`config.mk`:
```
export PLATFORM = ihp-sg13g2
export DESIGN_NAME = v2f_alu_arbiter
export DESIGN_NICKNAME = d
export VERILOG_FILES = /design/src/rtl/v2f_alu_arbiter.sv
export SDC_FILE = /design/constraint.sdc
export NUM_CORES = 1
export LEC_CHECK = 0
export BUFFER_PORTS_ARGS = -buffer_cell sg13g2_buf_4
export CAP_MARGIN = 15
export CORE_AREA = 35 35 173 244
export CTS_CLUSTER_DIAMETER = 200
export DETAILED_ROUTE_END_ITERATION = 12
export DIE_AREA = 0 0 208 279
export GPL_TIMING_DRIVEN = 0
export PLACE_DENSITY = 0.89
export SYNTH_ARGS = -nofsm -noshare
export SYNTH_HDL_FRONTEND = slang
export SYNTH_SLANG_ARGS = --single-unit
```
`constraint.sdc`:
```
create_clock -name clk -period 3.8 [get_ports clk]
set_clock_uncertainty 0.2 [all_clocks]
set_input_delay 0.57 -clock clk [delete_from_list [all_inputs] [get_ports clk]]
set_output_delay 0.57 -clock clk [all_outputs]
set_load 0.1 [all_outputs]
```
`src/rtl/v2f_alu_arbiter.sv`:
```
// Round-robin arbiter time-sharing one external 32-bit ALU bank among N_REQ requesters,
// with fixed-latency tagged result return. Define V2F_ALU_ARB_STATS_EN for issue/error counters.
module v2f_alu_arbiter #(
    parameter int N_REQ   = 4,
    parameter int LATENCY = 1,
    parameter int OPW     = 4
) (
    input  logic                 clk,
    input  logic                 rst,
    input  logic [N_REQ-1:0]     req_valid,
    output logic [N_REQ-1:0]     req_ready,
    input  logic [N_REQ*OPW-1:0] req_op,
    input  logic [N_REQ*32-1:0]  req_a,
    input  logic [N_REQ*32-1:0]  req_b,
    output logic                 alu_valid,
    output logic [OPW-1:0]       alu_op,
    output logic [31:0]          alu_a,
    output logic [31:0]          alu_b,
    input  logic [31:0]          alu_y,
    output logic [N_REQ-1:0]     rsp_valid,
    output logic [31:0]          rsp_data,
    output logic                 rsp_err
`ifdef V2F_ALU_ARB_STATS_EN
    ,
    output logic [31:0]          stat_issued,
    output logic [15:0]          stat_err
`endif
);

    localparam int IW = (N_REQ > 1) ? $clog2(N_REQ) : 1;

    logic [IW-1:0]    ptr_r;
    logic [N_REQ-1:0] busy_r;
    logic             tag_v_r [LATENCY];
    logic [IW-1:0]    tag_i_r [LATENCY];
    logic             tag_e_r [LATENCY];

    logic [N_REQ-1:0] elig_s;
    logic             found_s;
    logic [IW-1:0]    gnt_idx_s;
    logic [OPW-1:0]   sel_op_s;
    logic [31:0]      sel_a_s;
    logic [31:0]      sel_b_s;
    logic             sel_err_s;

    // Divide/modulo by zero and the unused opcode range never reach the ALU.
    function automatic logic op_err(input logic [OPW-1:0] op, input logic [31:0] b);
        logic is_div;
        is_div = (op == OPW'(3)) || (op == OPW'(4));
        return (is_div && (b == 32'd0)) || (op >= OPW'(10));
    endfunction

    // Returns {found, index} of the first eligible requester at or after ptr, wrapping.
    function automatic logic [IW:0] pick(input logic [N_REQ-1:0] elig, input logic [IW-1:0] ptr);
        logic [IW:0] res;
        int          j;
        res = '0;
        for (int k = 0; k < N_REQ; k++) begin
            j = int'(ptr) + k;
            if (j >= N_REQ) begin
                j = j - N_REQ;
            end else begin
                j = j;
            end
            if (!res[IW] && elig[IW'(j)]) begin
                res = {1'b1, IW'(j)};
            end else begin
                res = res;
            end
        end
        return res;
    endfunction

    // Grant selection from registered state; nothing is granted while reset is held.
    always_comb begin
        elig_s = '0;
        if (rst) begin
            elig_s = '0;
        end else begin
            elig_s = req_valid & ~busy_r;
        end
        {found_s, gnt_idx_s} = pick(elig_s, ptr_r);
        req_ready = '0;
        if (found_s) begin
            req_ready[gnt_idx_s] = 1'b1;
        end else begin
            req_ready = '0;
        end
    end

    assign sel_op_s  = req_op[gnt_idx_s*OPW +: OPW];
    assign sel_a_s   = req_a[gnt_idx_s*32 +: 32];
    assign sel_b_s   = req_b[gnt_idx_s*32 +: 32];
    assign sel_err_s = op_err(sel_op_s, sel_b_s);

    // Issue register towards the ALU and round-robin pointer update.
    always_ff @(posedge clk or posedge rst) begin
        if (rst) begin
            alu_valid <= 1'b0;
            alu_op    <= '0;
            alu_a     <= 32'd0;
            alu_b     <= 32'd0;
            ptr_r     <= '0;
        end else begin
            alu_valid <= found_s & ~sel_err_s;
            if (found_s) begin
                alu_op <= sel_op_s;
                alu_a  <= sel_a_s;
                alu_b  <= sel_b_s;
                ptr_r  <= (gnt_idx_s == IW'(N_REQ - 1)) ? '0 : gnt_idx_s + IW'(1);
            end else begin
                ptr_r  <= ptr_r;
            end
        end
    end

    // Tag pipeline: carries owner and error flag alongside the ALU's internal stages.
    always_ff @(posedge clk or posedge rst) begin
        if (rst) begin
            for (int s = 0; s < LATENCY; s++) begin
                tag_v_r[s] <= 1'b0;
                tag_i_r[s] <= '0;
                tag_e_r[s] <= 1'b0;
            end
        end else begin
            tag_v_r[0] <= found_s;
            tag_i_r[0] <= gnt_idx_s;
            tag_e_r[0] <= sel_err_s;
            for (int s = 1; s < LATENCY; s++) begin
                tag_v_r[s] <= tag_v_r[s-1];
                tag_i_r[s] <= tag_i_r[s-1];
                tag_e_r[s] <= tag_e_r[s-1];
            end
        end
    end

    // Response register; data and error hold between responses.
    always_ff @(posedge clk or posedge rst) begin
        if (rst) begin
            rsp_valid <= '0;
            rsp_data  <= 32'd0;
            rsp_err   <= 1'b0;
        end else begin
            rsp_valid <= '0;
            if (tag_v_r[LATENCY-1]) begin
                rsp_valid[tag_i_r[LATENCY-1]] <= 1'b1;
                rsp_data <= tag_e_r[LATENCY-1] ? 32'd0 : alu_y;
                rsp_err  <= tag_e_r[LATENCY-1];
            end else begin
                rsp_data <= rsp_data;
                rsp_err  <= rsp_err;
            end
        end
    end

    // Busy stays set through the response cycle, so a requester re-arms one cycle later.
    always_ff @(posedge clk or posedge rst) begin
        if (rst) begin
            busy_r <= '0;
        end else begin
            busy_r <= (busy_r & ~rsp_valid) | req_ready;
        end
    end

`ifdef V2F_ALU_ARB_STATS_EN
    // Saturating transfer and error-response counters.
    always_ff @(posedge clk or posedge rst) begin
        if (rst) begin
            stat_issued <= 32'd0;
            stat_err    <= 16'd0;
        end else begin
            if (found_s && (stat_issued != 32'hFFFF_FFFF)) begin
                stat_issued <= stat_issued + 32'd1;
            end else begin
                stat_issued <= stat_issued;
            end
            if (tag_v_r[LATENCY-1] && tag_e_r[LATENCY-1] && (stat_err != 16'hFFFF)) begin
                stat_err <= stat_err + 16'd1;
            end else begin
                stat_err <= stat_err;
            end
        end
    end
`endif

endmodule
```
## Word-level counts from Yosys, hierarchy flattened

Cells that the tools add are included.

- Shift operators: 3
- Magnitude comparators: 13
- Bitwise logic cells: 7
- Reductions and logical operators: 12
- Eq/ne operators: 3
- Multiplexer cells: 29
- Add/subtract/negate cells: 8

Operators with widths:

| operator | count |
|---|---|
| $shiftx 128x8->32 | 2 |
| $logic_not 32->1 | 1 |
| $mux 32 | 1 |
| $lt 2x4->1 const B | 4 |
| $shiftx 16x5->4 | 1 |
| $mux 3 | 4 |
| $mux 4 | 3 |
| $mux 1 | 10 |
| $mux 2 | 5 |
| $ge 3x3->1 const B | 3 |
| $and 4x4->4 | 2 |
| $bmux 1 s2 | 4 |
| $not 4->4 | 2 |
| $sub 2x1->2 const B | 4 |
| $add 2x2->3 const B | 2 |
| $logic_and 1x1->1 | 6 |
| $lt 2x3->1 const B | 2 |
| $demux 1 s2 | 2 |
| $eq 4x2->1 const B | 1 |
| $eq 4x3->1 const B | 1 |
| $ge 2x1->1 const B | 2 |
| $ge 4x4->1 const B | 1 |
| $or 4x4->4 | 1 |
| $add 2x1->3 const B | 1 |
| other kinds (7) | 10 |

- Logic and storage cells: 87
- Register bits after elaboration: 116
- Output and inout bits: 110
- Input bits: 310

## Logic depth before layout (Yosys ltp)

- Depth after elaboration: 23
- Mapped depth: 13
- Mapped depth without buffers: 9

## Least setup slack after synthesis

Ideal clock, no wire load.

- Path type: input to output
- Start: input port rst
- End: output port req_ready[1]
- Data required time: 3.030 ns
- Path buffers: 4
- Arrival time: 3.556 ns
- Stages on the path: 11
- Path slack: -0.526 ns
- Cell sequence: inv_1 > o21ai_1 > a21o_1 > a21o_2 > buf_8 > inv_8 > buf_8 > buf_8 > buf_2 > nand2_1 > inv_1

- Cells in the longest elaborated chain, start to end: 19
- Elaborated cells between the ends (all ways): 29
- Classes of those cells: order compare (2); mux (20); reduce/logical (7)

Ends and longest elaborated chain:

| element | RTL line | text |
|---|---|---|
| start, declared | 9 | `input logic rst,` |
| $mux 4 * | 77 | `if (rst) begin` |
| $bmux 1 s2 | 65 | `if (!res[IW] && elig[IW'(j)]) begin` |
| $mux 1 (implied by the code) (2 in series) | 65 |  |
| $mux 3 | 65 |  |
| $logic_not 1->1 | 65 |  |
| $logic_and 1x1->1 | 65 |  |
| $mux 3 | 65 |  |
| $logic_not 1->1 | 65 |  |
| (+3 left out) | -- |  |
| $logic_and 1x1->1 | 65 |  |
| $mux 3 * | 65 |  |
| named net gnt_idx_s[0] | 40 | `logic [IW-1:0] gnt_idx_s;` |
| $lt 2x3->1 (implied by the code) or $ge 2x1->1 (tied branches) | 85 | `req_ready[gnt_idx_s] = 1'b1;` |
| $logic_and 1x1->1 (implied by the code) | 85 |  |
| $mux 1 (implied by the code) | 85 |  |
| $demux 1 s2 * | 85 |  |
| $mux 4 * | 84 | `if (found_s) begin` |
| end, declared | 11 | `output logic [N_REQ-1:0] req_ready,` |

Mark *: on every way through the listed nets, which the timed path passes. The rest lies on a longest branch. The select of a mux whose other input is x is not followed.

## Worst setup path in the final report

Ends and elaborated chain as after synthesis.

==> impl_metrics.sql <==
INSERT INTO impl_metrics (metric_group, metric, value, unit) VALUES
('run_status', 'run_status', 'finished with violations', ''),
('run_status', 'failed_checks', 'max-fanout violations', ''),
('yosys', 'synth_cell_types', '33', ''),
('timing', 'timing_max_transition_violations_final', '0', ''),
('yosys', 'synth.ff_latch_count', '116', ''),
('drt', 'routed_wire_length_on_metal4', '1336', 'um'),
('power_and_ir_drop', 'cellInternalPower', '4.917', 'mW'),
('critical_path', 'cp.arrival', '2.89', 'ns'),
('critical_path', 'critical_path_required', '3.03', 'ns'),
('placed_design', 'place_area', '18130', 'um2'),
('floorplanning', 'core_area', '28120', 'um2'),
('flow_run', 'timing.max_cap.violations', '0', ''),
('timing', 'finalHoldViolCount', '0', ''),
('drt', 'route.vias.total', '6073', ''),
('grt', 'grt_antenna_before_repair', '0', ''),
('drt', 'wl_metal3', '21430', 'um'),
('hold_path', 'worst_hold_path_type', 'register to register', ''),
('timing', 'finalWorstPathRequiredPeriod', '3.656', 'ns'),
('drt', 'wl_metal2', '25690', 'um'),
('critical_path', 'timing.critical_path.from_type', 'input port', ''),
('power_and_ir_drop', 'clock_power_share', '21.6', '%'),
('finish', 'layout_common_cells', 'sg13g2_buf_4, sg13g2_dfrbpq_1, sg13g2_mux4_1', ''),
('floorplanning', 'dieWidth', '208', 'um'),
('yosys', 'postSynthAreaPerCell', '25.43', 'um2'),
('floorplanning', 'floorplan.tapcells', '0', ''),
('drt', 'final_antenna_net_count', '0', ''),
('drt', 'drc', '0', ''),
('finish', 'combined_area_of_the_multi_input_logic_cells', '5245', 'um2'),
('placed_design', 'place.detailed.hpwl', '42240', 'um'),
('timing', 'achievable-frequency', '273.5', 'MHz'),
('clock_tree', 'ctsHtreeMaxLevel', '5', ''),
('yosys', 'synth_largest_area_cell', 'sg13g2_dfrbpq_1', ''),
('floorplanning', 'rows', '54', ''),
('placed_design', 'placed_cells', '930', ''),
('grt', 'grt_start_max_net_pins', '17', ''),
('timing', 'setup-violations-final', '0', ''),
('finish', 'final_net_count', '1291', ''),
('finish', 'fillerInstances', '1209', ''),
('timing', 'layout_setup_ws', '0.1437', 'ns'),
('grt', 'grt_pass1_wl', '64450', 'um'),
('grt', 'gr-total-overflow', '0', ''),
('yosys', 'mappedNetlistArea', '11670', 'um2'),
('drt', 'post_drt_via_cell_ratio', '6.128', ''),
('drt', 'detail_route.wirelength', '48490', 'um'),
('yosys', 'synth.area.top_cells', 'sg13g2_dfrbpq_1, sg13g2_mux4_1, sg13g2_mux2_1, sg13g2_a22oi_1, sg13g2_inv_1', ''),
('clock_tree', 'tritoncts.num_buffers', '49', ''),
('placed_design', 'buffer_ports.inserted', '419', ''),
('power_and_ir_drop', 'seqPwrFrac', '32.5', '%'),
('power_and_ir_drop', 'total_switching_power', '3.239', 'mW'),
('power_and_ir_drop', 'vdd.ir_drop.worst', '4.676', 'mV'),
('yosys', 'synth-seq-area-share', '48.69', '%'),
('clock_tree', 'clkSlewWorstSetupHoldPaths', '0.02', 'ns'),
('yosys', 'synth_cells', '459', ''),
('timing', 'finalCritPeriodShare', '96.22', '%'),
('power_and_ir_drop', 'power-per-cell-area', '413.7', 'nW/um2'),
('grt', 'first_global_vias', '6605', ''),
('floorplanning', 'top_level_ports', '420', ''),
('finish', 'area_occupied_by_registers', '5683', 'um2'),
('clock_tree', 'cts_tree', 'done', ''),
('timing', 'timing.max_slew.rel_slack', '83.27', '%'),
('finish', 'antenna_cells_inserted', '0', ''),
('timing', 'drv_fanout', '1', ''),
('finish', 'layout.cells.most_common', 'sg13g2_buf_4', ''),
('finish', 'finish.cell_count_without_fillers', '991', ''),
('critical_path', 'setup.worst_path.class', 'input port to output port', ''),
('floorplanning', 'die_area', '58030', 'um2'),
('yosys', 'synth_nets', '769', ''),
('timing', 'fin_tns_setup', '0', 'ns'),
('placed_design', 'routabilityCongestion', '0.6292', ''),
('finish', 'area_growth', '68.91', '%'),
('power_and_ir_drop', 'cellLeakagePower', '745.4', 'nW');
-- layer usage --
layer	GRT usage, %	vias up	share of wire [%]
Metal4	0.4888	2	2.8
Metal1	-	2996	-
Metal2	27.27	2935	53
Metal5	0	-	0.078
Metal3	16.69	140	44
-- synth_stat cells (all sizes together) --
| cell | number |
|---|---|
| a21o | 5 |
| a21oi | 2 |
| a22oi | 31 |
| and2 | 2 |
| and3 | 3 |
| and4 | 1 |
| buf | 34 |
| dfrbpq | 116 |
| inv | 47 |
| mux2 | 71 |
| mux4 | 72 |
| nand2 | 9 |
| nand2b | 10 |
| nand3 | 1 |
| nand3b | 2 |
| nand4 | 3 |
| nor2 | 11 |
| nor2b | 3 |
| nor3 | 2 |
| nor4 | 18 |
| o21ai | 10 |
| or2 | 5 |
| or4 | 1 |
-- flip-flops by register name (all words and copies together) (netlist names) --
register / flops
alu_a: 32
alu_b: 32
rsp_data: 32
alu_op: 4
busy_r: 4
rsp_valid: 4
ptr_r: 2
tag_i_r: 2
alu_valid: 1
rsp_err: 1
tag_e_r: 1
tag_v_r: 1
-- stage by stage --
step	hold slack, ns	total power [mW]
finish	0.06568	8.157
global route	0.08926	8.403
CTS	0.07007	8.201
detailed placement	0.06277	6.421
global placement	0.05301	6.332
floorplan	0.04075	5.177
-- cells by family after synthesis --
group | share of synthesized area [%]
compound gates | 4.390
simple gates | 6.001
flops | 48.69
buf+inv | 6.374
mux | 34.54
-- worst max-delay path, stage by stage --
cell,delay [ns]
sg13g2_buf_4,0.06
sg13g2_inv_2,0.05
sg13g2_buf_1,0.15
sg13g2_buf_1,0.16
sg13g2_buf_2,0.17
sg13g2_o21ai_1,0.08
sg13g2_a21o_1,0.12
sg13g2_a21o_2,0.14
sg13g2_buf_8,0.09
sg13g2_inv_8,0.04
sg13g2_buf_8,0.07
sg13g2_buf_2,0.18
sg13g2_buf_8,0.13
sg13g2_buf_4,0.15
sg13g2_buf_2,0.15
sg13g2_buf_2,0.19
sg13g2_nand2_1,0.16
sg13g2_inv_1,0.06
sg13g2_buf_4,0.17
-- power by group through the flow --
stage	clock network (mW)	registers (mW)	logic (mW)
after global placement	0	2.65	3.68
final	1.76	2.65	3.75
after global routing	1.83	2.70	3.88
after floorplan	0	4.43	0.748
after detailed placement	0	2.65	3.77
after CTS	1.76	2.66	3.78
-- worst paths after layout --
check                                    endpoint            startpoint  cells past startpoint  slack (ns)
min                        rsp_valid[0]$_DFF_PP0_  tag_i_r[0]$_DFF_PP0_                      1        0.07
max in group asynchronous     alu_valid$_DFF_PP0_                   rst                      6        2.24
min reg2reg                rsp_valid[0]$_DFF_PP0_  tag_i_r[0]$_DFF_PP0_                      1        0.07
max reg2reg                 alu_b[26]$_DFFE_PP0P_   busy_r[2]$_DFF_PP0_                     13        0.91
max                                  req_ready[1]                   rst                     19        0.14
min in group asynchronous   alu_b[25]$_DFFE_PP0P_                   rst                      3        0.40
-- layout make-up --
class	instances	share of cell area, %
repair buffers	471	32.83
flip-flops and latches	116	28.82
multi-input cells	262	26.61
clock buffers	49	7.629
plain buffers	34	2.384
inverters	47	1.399
clock inverters	12	0.3313
-- what timing repair did --
action,CTS,global route
hold buffers,0,0
resized for setup,4,1
setup buffers,0,0
endpoints found under the hold margin,0,0
setup endpoints to repair,1,1
(Power assumes the default switching activity.)
